===== config.mk =====
export PLATFORM = asap7
export DESIGN_NAME = context_swapper
export DESIGN_NICKNAME = d
export VERILOG_FILES = /design/src/rtl/context_swapper.sv
export SDC_FILE = /design/constraint.sdc
export NUM_CORES = 1
export LEC_CHECK = 0
export ABC_CLOCK_PERIOD_IN_PS = 600
export BUFFER_PORTS_ARGS = -buffer_cell BUFx2_ASAP7_75t_R
export CAP_MARGIN = 20
export CORE_MARGIN = 1.2
export CORE_UTILIZATION = 45
export CORNER = BC
export CTS_BUF_LIST = BUFx8_ASAP7_75t_R
export DETAILED_ROUTE_END_ITERATION = 8
export GPL_TIMING_DRIVEN = 1
export PLACE_DENSITY_LB_ADDON = 0.08
export SYNTH_ARGS = -nofsm -noshare
export SYNTH_HDL_FRONTEND = slang
export SYNTH_SLANG_ARGS = --single-unit

===== constraint.sdc =====
# times in ps, capacitances in fF
create_clock -name Clock -period 600 [get_ports Clock]
set_input_delay 60 -clock Clock [delete_from_list [all_inputs] [get_ports Clock]]
set_output_delay 60 -clock Clock [all_outputs]
set_load 1 [all_outputs]

===== src/rtl/context_swapper.sv =====
// context_swapper: moves one register context between the program half of the
// register bank and data memory, one word per cycle, in either direction.
module context_swapper #(
    parameter int unsigned NREGS     = 32,
    parameter logic        PROG_BANK = 1'b1
) (
    input  logic                     Clock,
    input  logic                     Reset,
    input  logic                     Start,
    input  logic                     Save,
    input  logic [31:0]              ProcBase,
    input  logic [31:0]              RegData,
    input  logic [31:0]              MemDataIn,
    output logic [$clog2(NREGS)-1:0] RegAddr,
    output logic                     RegSelect,
    output logic                     RegWrite,
    output logic [31:0]              RegDataOut,
    output logic [31:0]              MemAddr,
    output logic                     MemRead,
    output logic                     MemWrite,
    output logic [31:0]              MemDataOut,
    output logic                     Busy,
    output logic                     Done
);
    localparam int unsigned   IW   = $clog2(NREGS);
    localparam logic [IW-1:0] LAST = IW'(NREGS - 1);

    typedef enum logic [2:0] {IDLE, SAVE, RESTORE, FLUSH, DONE} state_t;

    state_t        state_q, state_d;
    logic [IW-1:0] idx_q, idx_d;
    logic [31:0]   base_q, base_d;

    always_ff @(posedge Clock) begin
        if (!Reset) begin
            state_q <= IDLE;
            idx_q   <= '0;
        end else begin
            state_q <= state_d;
            idx_q   <= idx_d;
        end
    end

    // Base only matters outside IDLE, where every output using it is gated.
    always_ff @(posedge Clock) begin
        base_q <= base_d;
    end

    always_comb begin
        state_d    = state_q;
        idx_d      = idx_q;
        base_d     = base_q;
        RegAddr    = '0;
        RegSelect  = 1'b0;
        RegWrite   = 1'b0;
        RegDataOut = '0;
        MemAddr    = '0;
        MemRead    = 1'b0;
        MemWrite   = 1'b0;
        MemDataOut = '0;
        Busy       = 1'b0;
        Done       = 1'b0;
        case (state_q)
            IDLE: begin
                if (Start) begin
                    base_d  = ProcBase;
                    idx_d   = '0;
                    state_d = Save ? SAVE : RESTORE;
                end
            end
            SAVE: begin
                Busy       = 1'b1;
                RegSelect  = PROG_BANK;
                RegAddr    = idx_q;
                MemAddr    = base_q + 32'(idx_q);
                MemDataOut = RegData;
                MemWrite   = 1'b1;
                idx_d      = idx_q + 1'b1;
                if (idx_q == LAST) begin
                    idx_d   = '0;
                    state_d = DONE;
                end
            end
            RESTORE: begin
                Busy      = 1'b1;
                RegSelect = PROG_BANK;
                MemRead   = 1'b1;
                MemAddr   = base_q + 32'(idx_q);
                // Memory read data trails its address by a cycle, so writes lag by one index.
                if (idx_q != '0) begin
                    RegWrite   = 1'b1;
                    RegAddr    = idx_q - 1'b1;
                    RegDataOut = MemDataIn;
                end
                idx_d = idx_q + 1'b1;
                if (idx_q == LAST) begin
                    idx_d   = '0;
                    state_d = FLUSH;
                end
            end
            FLUSH: begin
                Busy       = 1'b1;
                RegSelect  = PROG_BANK;
                RegWrite   = 1'b1;
                RegAddr    = LAST;
                RegDataOut = MemDataIn;
                state_d    = DONE;
            end
            DONE: begin
                Done    = 1'b1;
                state_d = IDLE;
            end
            default: state_d = IDLE;
        endcase
    end
endmodule


==> results.py, run 1 <==
metrics = {
    "finish": {
        "postLayoutCoreUtil_pct": 60.6,
        "drive_gt1_share_pct": 52.7,
        "n_antenna_cell": 0,
        "nets": 719,
        "stdcell_area_um2": 64.4,
        "syn_to_final_growth_pct": 30.8,
    },
    "power_and_ir_drop": {
        "p_leak_nw": 41.8,
        "power.switching_mw": 0.337,
        "power_frac_seq_pct": 32.7,
        "p_int_mw": 0.485,
        "clockPowerShare_pct": 10.5,
        "power.density_nw_per_um2": 12800,
        "p_sw_share_pct": 41.0,
        "power_frac_comb_pct": 56.8,
        "max-vdd-ir-drop_mv": 3.22,
    },
    "global_routing": {
        "grt_pass1_vias": 4293,
        "grt_overflow": 0,
        "grt_pass1_wl_mm": 2.18,
        "grtUsageTotal_pct": 10.1,
        "grt_start_max_net_pins": 34,
    },
    "sta": {
        "fmax_ghz": 2.68,
        "slew_violations": 0,
        "finalSetupViolations": 0,
        "tightest_slew_ps": 146,
        "whs_ps": 34.5,
        "fin_crit_ps": 373,
        "period_share_pct": 62.2,
        "hold_violations": 0,
        "slew-limit-headroom_pct": 54.2,
        "finalSetupTns_ps": 0,
        "grt_setup_unrepaired": "no",
        "setup_ws_ps": 227,
        "skew_ps": 1.98,
    },
    "logic_synthesis": {
        "synth_comb_area_leader": "simple AND/OR/NAND/NOR gates",
        "synth_cell_type_count": 34,
        "synth_compound_area_share_pct": 18.4,
        "synth_top_cell_by_area": "DFFHQNx1",
        "synth-simple-area-share_pct": 42.8,
        "ys_top_cells_by_area": "DFFHQNx1, AND2x2, AO21x1",
        "ys_ff_latch": 40,
        "ys_warn_count": 1,
        "synth_xor_area_share_pct": 4.91,
        "syn-instance-count": 445,
        "synth_area_per_cell_um2": 0.111,
        "synth_area_um2": 49.3,
        "synthAdderAreaFrac_pct": 0.681,
        "yosysSeqAreaShare_pct": 23.7,
        "syn_nets": 546,
        "yosysTopAreaCellShare_pct": 23.7,
    },
    "hold_path": {
        "hold_class": "in -> reg",
    },
    "clock_tree": {
        "post-cts-setup-buffer-count": 0,
        "cts_root_buf": "BUFx8",
        "htreeDepth": 2,
        "clk_latency_ps": 37,
        "hold_buffers": 0,
        "post_cts_resized": 0,
        "cts.clk_slew.worst_paths_ps": 15,
        "cts_tree": "done",
        "cts_buffer_depth": 2,
        "clock-sinks": 40,
        "cts_buffers": 5,
    },
    "placement": {
        "hpwlAfterDp_mm": 1.20,
        "place_ws_ps": 271,
        "place_congestion": 0.532,
        "numPortBuffers": 206,
        "dpl_cell_area_um2": 63.2,
    },
    "route": {
        "wl_per_cell_um": 2.10,
        "vias": 4731,
        "drc": 0,
        "drtIter0Drc": 73,
        "first_pass_iters": 2,
        "drt-vias-per-instance": 6.81,
        "wl_mm": 1.46,
        "antenna_left": 0,
    },
    "setup_path": {
        "critPathKind": "reg -> out",
        "cp_num_buf_inv": 2,
        "cp_common_cell": "OR5x1",
        "crit_path_start_kind": "flop",
        "cp_data_arrival_time_ps": 313,
        "cp_max_fo": 13,
        "cp.required_ps": 540,
        "cp_slowest_cell": "OR5x1",
        "cp-end-kind": "primary output",
        "cp_cell_sequence": "INVx1 > FAx1 > OAI21x1 > AOI211x1 > OR5x1 > OR5x1 > AND3x1 > BUFx2",
        "cp_top_family": "simple AND/OR/NAND/NOR gates",
        "slowest_delay_ps": 63,
    },
    "status": {
        "outcome": "completed",
    },
    "die": {
        "dieArea_um2": 165,
        "coreArea_um2": 106,
        "die_x_um": 12.9,
        "start_util_pct": 46.3,
        "die_h_um": 12.9,
        "rows": 38,
        "io_pins": 207,
    },
    "flow_run": {
        "cap_violations": 0,
    },
}
==> cells in the final DEF, fill, tap and decap left out, drive strengths merged, types with 5 or more instances in the layout <==
cell    count
OAI21      15
DFFHQN     40
OA21        5
NAND2      10
XOR2        7
AO21       50
NOR2       27
AND2       78
INV        34
OR4        12
BUF       212
OR3        27
OR2         6
AND4        5
AND3       48
XNOR2       8
OR5        13
==> sequential cells by signal (all words and copies together) (netlist names) <==
name / flops
state_q: 3
idx_q: 5
base_q: 32
==> cell usage after synthesis <==
cell type,count
NOR2x1,27
AOI21x1,2
FAx1,1
AO21x1,50
AO222x2,1
AO31x2,4
OA222x2,1
OA211x2,2
BUFx2,34
OR2x2,6
AO221x1,1
INVx1,32
OAI21x1,15
OR5x1,13
XNOR2x2,7
BUFx3,3
MAJx2,1
AND2x2,78
AND4x1,5
BUFx6f,2
XOR2x2,7
XNOR2x1,1
AOI22x1,1
AND3x1,48
AND5x1,3
OR3x1,27
BUFx12f,1
AO32x1,2
NOR3x1,2
DFFHQNx1,40
OA21x2,5
OR4x1,12
NAND2x1,10
AOI211x1,1
==> path summary, 6_finish.rpt <==
path,slack [ps],from,cells after the start,to
min reg2reg,52,base_q[22],2,base_q[22]
max,227,idx_q[1],8,MemAddr[30]
max reg2reg,332,state_q[2],3,idx_q[3]
min,34,ProcBase[20],2,base_q[20]
==> power by group through the flow <==
stage / Clock (mW) / Sequential (mW) / Combinational, mW
floorplan: 0 / 0.233 / 0.395
global placement: 0 / 0.272 / 0.466
detailed placement: 0 / 0.272 / 0.469
CTS: 0.0870 / 0.269 / 0.470
global route: 0.0900 / 0.275 / 0.490
finish: 0.0859 / 0.269 / 0.467
==> worst reg2reg max path: stages (launching register included) <==
cell	delay, ps
DFFHQNx1	72
AND3x1	60
NAND2x1	84
AND4x1	43
==> stage by stage <==
stage / instances / power [mW]
after global placement: 687 / 0.738
after global routing: 695 / 0.855
after floorplan: 445 / 0.628
after detailed placement: 687 / 0.741
after CTS: 695 / 0.826
final: 695 / 0.822
==> metal layers <==
metal	up-vias	wire (um)	global-route usage [%]
M1	1870	-	-
M2	2364	546	23.1
M3	369	615	18.4
M4	128	188	4.19
M5	0	111	3.84
M6	0	0	0
M7	-	0	0
==> cell type report <==
type | instances | area [um^2]
clock buffers | 6 | 1.05
clock inverters | 2 | 0.175
fillers | 655 | 41.9
inverters | 32 | 1.40
multi-input cells | 333 | 32.9
flip-flops and latches | 40 | 11.7
well taps | 76 | 2.22
repair buffers | 206 | 15.0
==> cells by family after synthesis <==
logic type | Yosys count
AOI/OAI and AO/OA | 85
xor gates and xnor gates | 15
adders and majority gates | 2
buffers and inverters | 72
DFF | 40
and+or+nand+nor | 231
(Power assumes the default switching activity.)
==> run 2: changes to the inputs <==
--- a/config.mk
+++ b/config.mk
@@ -5,7 +5,8 @@
 export SDC_FILE = /design/constraint.sdc
 export NUM_CORES = 1
 export LEC_CHECK = 0
-export ABC_CLOCK_PERIOD_IN_PS = 600
+export ABC_AREA = 1
+export ABC_CLOCK_PERIOD_IN_PS = 380
 export BUFFER_PORTS_ARGS = -buffer_cell BUFx2_ASAP7_75t_R
 export CAP_MARGIN = 20
 export CORE_MARGIN = 1.2
==> constraint.sdc (replaced) <==
# times in ps, capacitances in fF
create_clock -name Clock -period 380 [get_ports Clock]
set_input_delay 38 -clock Clock [delete_from_list [all_inputs] [get_ports Clock]]
set_output_delay 38 -clock Clock [all_outputs]
set_load 1 [all_outputs]
==> results.py, run 2 <==
metrics = {
    "logic_synthesis": {
        "synthTopCellsByCount": "AND3x1, NOR2x1, INVx1",
        "yosysSeqAreaShare_pct": 20.7,
        "yosysTopAreaCellShare_pct": 20.7,
        "synth_cell_type_count": 37,
        "yosysMostFrequentCell": "AND3x1",
        "syn_nets": 605,
        "syn-instance-count": 504,
        "synth_area_um2": 56.2,
        "ys_top_cells_by_area": "DFFHQNx1, AND3x1, NOR2x1",
        "synth_top_cell_by_area": "DFFHQNx1",
        "dominantRegCellSynth": "DFFHQNx1",
        "ys_warn_count": 1,
        "async_flop_share_pct": 0,
        "synth_area_per_cell_um2": 0.112,
        "ys_ff_latch": 40,
    },
    "setup_path": {
        "slowest_delay_ps": 60,
        "rr_endpoint": "idx_q[3]",
        "cp_data_arrival_time_ps": 281,
        "cp_top_family": "compound AO/OA/AOI/OAI gates",
        "ff2ff_path_depth": 7,
        "critPathKind": "reg -> out",
        "cp-endpoint": "MemAddr[28]",
        "cp_slowest_cell": "DFFHQNx1",
        "cp_num_buf_inv": 1,
        "cp-end-kind": "primary output",
        "cp.required_ps": 342,
        "rr_startpoint": "state_q[1]",
        "cp.depth": 8,
        "crit_start": "idx_q[0]",
        "crit_path_start_kind": "flop",
        "cp_max_fo": 9,
        "reg2reg_slack_ps": 119,
        "cp_cell_sequence": "NOR2x2 > FAx1 > AOI21x1 > OAI21x1 > OAI21x1 > AO21x1 > AOI21x1 > BUFx2",
    },
    "clock_tree": {
        "post_cts_resized": 0,
        "cts_root_buf": "BUFx8",
        "post-cts-setup-buffer-count": 0,
        "clock-sinks": 40,
        "cts_buffer_depth": 2,
        "cts_tree": "done",
        "clk_latency_ps": 37,
        "cts.clk_slew.worst_paths_ps": 14,
        "htreeDepth": 2,
        "hold_buffers": 0,
        "cts_buffers": 5,
    },
    "sta": {
        "fin_crit_ps": 319,
        "hold_violations": 0,
        "period_share_pct": 83.9,
        "tightest_slew_ps": 96.3,
        "skew_ps": 1.91,
        "fmax_ghz": 3.14,
        "finalSetupTns_ps": 0,
        "grt_setup_unrepaired": "no",
        "slew_violations": 0,
        "finalSetupViolations": 0,
        "slew-limit-headroom_pct": 69.9,
    },
    "finish": {
        "largestRegisters": "base_q (32), idx_q (5), state_q (3)",
        "nets": 791,
        "syn_to_final_growth_pct": 28.0,
        "largest_reg_flops": 32,
        "multiInputGateArea_um2": 38.5,
        "top_register": "base_q",
        "ff_latch_area_um2": 11.7,
        "n_antenna_cell": 0,
        "layout_commonest_cell": "BUFx2",
        "drive_gt1_share_pct": 42.8,
        "instances_no_fill": 771,
        "fillers": 717,
        "final_cell_mix": "BUFx2, AND3x1, NOR2x1, INVx1, AO21x1",
    },
    "route": {
        "drt-vias-per-instance": 6.55,
        "drc": 0,
        "wl_per_cell_um": 1.96,
        "drtIter0Drc": 37,
        "first_pass_iters": 4,
        "antenna_left": 0,
        "wl_mm": 1.51,
        "vias": 5048,
    },
    "global_routing": {
        "grt_pass1_wl_mm": 2.32,
        "grt_start_max_net_pins": 38,
        "grtUsageTotal_pct": 9.63,
        "grt_overflow": 0,
        "grt_pass1_vias": 4767,
    },
    "hold_path": {
        "whs_path_depth": 2,
        "worstHoldStart": "Reset",
        "hold_class": "in -> reg",
    },
    "die": {
        "dieArea_um2": 184,
        "start_util_pct": 46.8,
        "die_x_um": 13.6,
        "die_h_um": 13.6,
        "rows": 40,
        "coreArea_um2": 120,
        "io_pins": 207,
    },
    "flow_run": {
        "cap_violations": 0,
    },
    "power_and_ir_drop": {
        "p_leak_nw": 45.6,
        "power.density_nw_per_um2": 20500,
        "max-vdd-ir-drop_mv": 9.84,
    },
    "placement": {
        "hpwlAfterDp_mm": 1.26,
        "place_congestion": 0.598,
        "placed_cells": 763,
        "numPortBuffers": 206,
    },
    "status": {
        "outcome": "completed",
    },
}
==> run 2: cell types whose count changed after synthesis, sizes merged, moves of 6 or more <==
| cell | previous run | this run |
|---|---|---|
| INV | 32 | 63 |
| OR2 | 6 | 0 |
| AND3 | 48 | 76 |
| AND2 | 78 | 43 |
| NAND3 | 0 | 25 |
| XOR2 | 7 | 13 |
| OR5 | 13 | 0 |
| NOR2 | 27 | 61 |
| OR3 | 27 | 0 |
| BUF | 40 | 31 |
| NAND2 | 10 | 34 |
| OR4 | 12 | 3 |
| AOI21 | 2 | 24 |
==> run 2: worst register-to-register path, stage by stage (launching register included) <==
cell	delay [ps]
DFFHQNx1	70
AND3x1	27
BUFx3	32
NAND2x2	44
NAND2x2	39
NAND3x1	14
NAND2x1	10
AND3x1	20
==> run 2: power by group <==
group          leakage, nW  internal, mW  switching [mW]
sequential            6.29         0.296           0.121
combinational         38.4         0.428           0.502
clock                0.908        0.0635          0.0614
==> run 2: kinds of logic after synthesis <==
kind of cell             Yosys count  synth area share [%]
AO/OA/AOI/OAI                    108                  20.2
buffers and inverters             94                  10.7
flip-flops                        40                  20.7
XOR/XNOR                          16                  4.69
adder cells (fa/ha/maj)            1                 0.363
AND/OR/NAND/NOR                  245                  43.3
==> run 2: routing by layer <==
| layer | routed length, um | part of all wire, % | global-route usage [%] | vias up |
|---|---|---|---|---|
| M1 | - | - | - | 2009 |
| M2 | 531 | 35 | 20.3 | 2537 |
| M3 | 690 | 46 | 19.6 | 387 |
| M4 | 185 | 12 | 3.24 | 115 |
| M5 | 104 | 6.9 | 3.89 | 0 |
| M6 | 0 | 0 | 0 | 0 |
| M7 | 0 | 0 | 0 | - |
==> run 2: layout make-up <==
| type | instances | area share [%] |
|---|---|---|
| tap | 80 | 3.24 |
| multi-input combinational | 370 | 53.5 |
| inverter | 63 | 4.15 |
| clock inverter | 3 | 0.304 |
| timing repair buffer | 210 | 21.3 |
| clock buffer | 5 | 1.22 |
| sequential | 40 | 16.2 |
==> run 2: worst min-delay path by stage <==
stage / endpoint / slack, ps
CTS: state_q[2] / 12
finish: state_q[2] / 13
global route: base_q[11] / 12
global placement: state_q[2] / 53
detailed placement: state_q[2] / 53
floorplan: state_q[2] / 38
==> run 2: stage by stage <==
stage / utilization (%) / power, mW / worst slack [ps] / instance area (um^2) / hold slack (ps)
floorplan: - / 1.17 / 144 / 56.2 / 38.0
global placement: 59.0 / 1.35 / 109 / 70.9 / 52.8
detailed placement: 59.0 / 1.36 / 104 / 70.9 / 52.8
CTS: 59.9 / 1.48 / 62.7 / 72.0 / 12.4
global route: 59.9 / 1.53 / 48.5 / 72.0 / 11.7
finish: 59.9 / 1.47 / 61.3 / 72.0 / 12.5
==> run 3: changes to the inputs <==
--- a/config.mk
+++ b/config.mk
@@ -5,12 +5,12 @@
 export SDC_FILE = /design/constraint.sdc
 export NUM_CORES = 1
 export LEC_CHECK = 0
-export ABC_AREA = 1
-export ABC_CLOCK_PERIOD_IN_PS = 380
+export ABC_AREA = 0
+export ABC_CLOCK_PERIOD_IN_PS = 269
 export BUFFER_PORTS_ARGS = -buffer_cell BUFx2_ASAP7_75t_R
 export CAP_MARGIN = 20
 export CORE_MARGIN = 1.2
-export CORE_UTILIZATION = 45
+export CORE_UTILIZATION = 44
 export CORNER = BC
 export CTS_BUF_LIST = BUFx8_ASAP7_75t_R
 export DETAILED_ROUTE_END_ITERATION = 8
==> constraint.sdc (replaced) <==
# times in ps, capacitances in fF
create_clock -name Clock -period 269 [get_ports Clock]
set_input_delay 26.9 -clock Clock [delete_from_list [all_inputs] [get_ports Clock]]
set_output_delay 26.9 -clock Clock [all_outputs]
set_load 1 [all_outputs]
==> results.py, run 3 (same netlist as run 1, synthesis figures left out) <==
metrics = {
    "sta": {
        "finalSetupViolations": 27,
        "whs_ps": 2.29,
        "tightest_slew_ps": 99.1,
        "skew_ps": 1.48,
        "fin_crit_ps": 283,
        "slew_violations": 0,
        "period_share_pct": 105,
        "slew-limit-headroom_pct": 69.0,
        "setup_ws_ps": -14.3,
        "grt_setup_unrepaired": "yes",
        "fmax_ghz": 3.53,
        "hold_violations": 0,
    },
    "clock_tree": {
        "cts_root_buf": "BUFx8",
        "cts_tree": "done",
        "htreeDepth": 2,
        "clock-sinks": 40,
        "cts_buffer_depth": 2,
        "hold_buffers": 0,
        "clk_latency_ps": 36,
        "cts.clk_slew.worst_paths_ps": 13,
        "cts_buffers": 5,
    },
    "route": {
        "routed.top_layer": "M5",
        "drt-vias-per-instance": 6.62,
        "drc": 0,
        "wl_m2_um": 533,
        "wl_m3_um": 664,
        "drtIter0Drc": 81,
        "first_pass_iters": 4,
        "wl_mm": 1.50,
        "vias": 4932,
        "antenna_left": 0,
        "m4_length_um": 221,
        "wl_per_cell_um": 2.01,
    },
    "finish": {
        "syn_to_final_growth_pct": 41.4,
        "ff_latch_area_um2": 11.8,
        "stdcell_area_um2": 69.6,
        "nets": 769,
        "layout_commonest_cell": "BUFx2",
        "top_register": "base_q",
        "multiInputGateArea_um2": 32.9,
        "n_antenna_cell": 0,
        "final_cell_mix": "BUFx2, AND2x2, BUFx3, AND3x1, AO21x1",
        "largest_reg_flops": 32,
        "drive_gt1_share_pct": 57.5,
        "fillers": 603,
        "largestRegisters": "base_q (32), idx_q (5), state_q (3)",
    },
    "placement": {
        "dpl_cell_area_um2": 65.6,
        "hpwlAfterDp_mm": 1.20,
        "numPortBuffers": 206,
        "place_congestion": 0.547,
    },
    "die": {
        "start_util_pct": 45.6,
        "coreArea_um2": 108,
        "dieArea_um2": 169,
        "die_h_um": 13.0,
        "die_x_um": 13.0,
        "io_pins": 207,
        "rows": 38,
    },
    "setup_path": {
        "rr_endpoint": "base_q[10]",
        "rr_startpoint": "state_q[2]",
        "reg2reg_slack_ps": 53,
        "cp-endpoint": "MemAddr[24]",
        "critPathKind": "reg -> out",
        "cp.required_ps": 242,
        "ff2ff_path_depth": 5,
        "cp_max_fo": 13,
        "crit_path_start_kind": "flop",
        "cp_data_arrival_time_ps": 256,
        "cp-end-kind": "primary output",
        "crit_start": "idx_q[0]",
    },
    "power_and_ir_drop": {
        "max-vdd-ir-drop_mv": 7.90,
        "p_leak_nw": 49.5,
        "power.density_nw_per_um2": 28300,
    },
    "global_routing": {
        "grtUsageTotal_pct": 10.3,
        "grt_pass1_vias": 4578,
        "grt_overflow": 0,
        "grt_pass1_wl_mm": 2.25,
        "grt_start_max_net_pins": 34,
    },
    "flow_run": {
        "cap_violations": 0,
    },
    "hold_path": {
        "hold_class": "in -> reg",
    },
    "status": {
        "failed_checks": "negative setup slack",
        "outcome": "complete, but fails checks",
    },
}
## run 3: metrics by stage
stage               power [mW]  std cells  util (%)  setup TNS (ps)  setup WS, ps
global route              2.04        745      64.5            -439         -21.6
global placement          1.71        714      60.7               0          14.9
CTS                       1.96        741      64.1            -162         -14.5
finish                    1.97        745      64.5            -129         -14.3
floorplan                 1.40        445         -               0          8.26
detailed placement        1.72        714      60.7               0          13.7
## run 3: where the power goes
| group | internal (mW) | switching [mW] | total [mW] |
|---|---|---|---|
| clock network | 0.103 | 0.0778 | 0.180 |
| logic | 0.672 | 0.580 | 1.25 |
| registers | 0.416 | 0.121 | 0.537 |
| total | 1.19 | 0.778 | 1.97 |
## run 3: worst min-delay path by stage
| stage | start | to | slack [ps] | cells past startpoint |
|---|---|---|---|---|
| global placement | ProcBase[2] | base_q[2] | 42 | 2 |
| detailed placement | ProcBase[5] | base_q[5] | 42 | 2 |
| floorplan | Reset | idx_q[1] | 26 | 1 |
| global route | ProcBase[9] | base_q[9] | 1 | 2 |
| CTS | ProcBase[9] | base_q[9] | 2 | 2 |
| finish | ProcBase[9] | base_q[9] | 2 | 2 |
## run 3: what timing repair did
action                                  4_1_cts  5_1_grt
pin swaps                                    16       14
resized for setup                            43        5
endpoints found under the setup margin       55       57
cloned                                        2        0
setup buffers                                17        4
## run 3: critical path, cell delays in order, from the launching register on
cell and delay, ps:
DFFHQNx1 42, NOR2x1 14, FAx1 20, OAI21x1 13, AOI211x1 17, OR5x1 34, BUFx6f 17, OR5x1 33
AND3x1 13, BUFx3 13
## run 3: layout make-up
cell class | instances | share of cell area (%)
clock inverters | 2 | 0.126
repair buffers | 256 | 29.0
clock buffers | 6 | 1.51
flip-flops and latches | 40 | 16.9
inverters | 32 | 2.05
well taps | 76 | 3.18
multi-input cells | 333 | 47.3
## run 3: routing by layer
metal	vias to the layer above	global-route usage (%)
M2	2467	22.7
M4	99	4.15
M7	-	0
M3	396	20.4
M1	1970	-
M6	0	0
M5	0	2.97
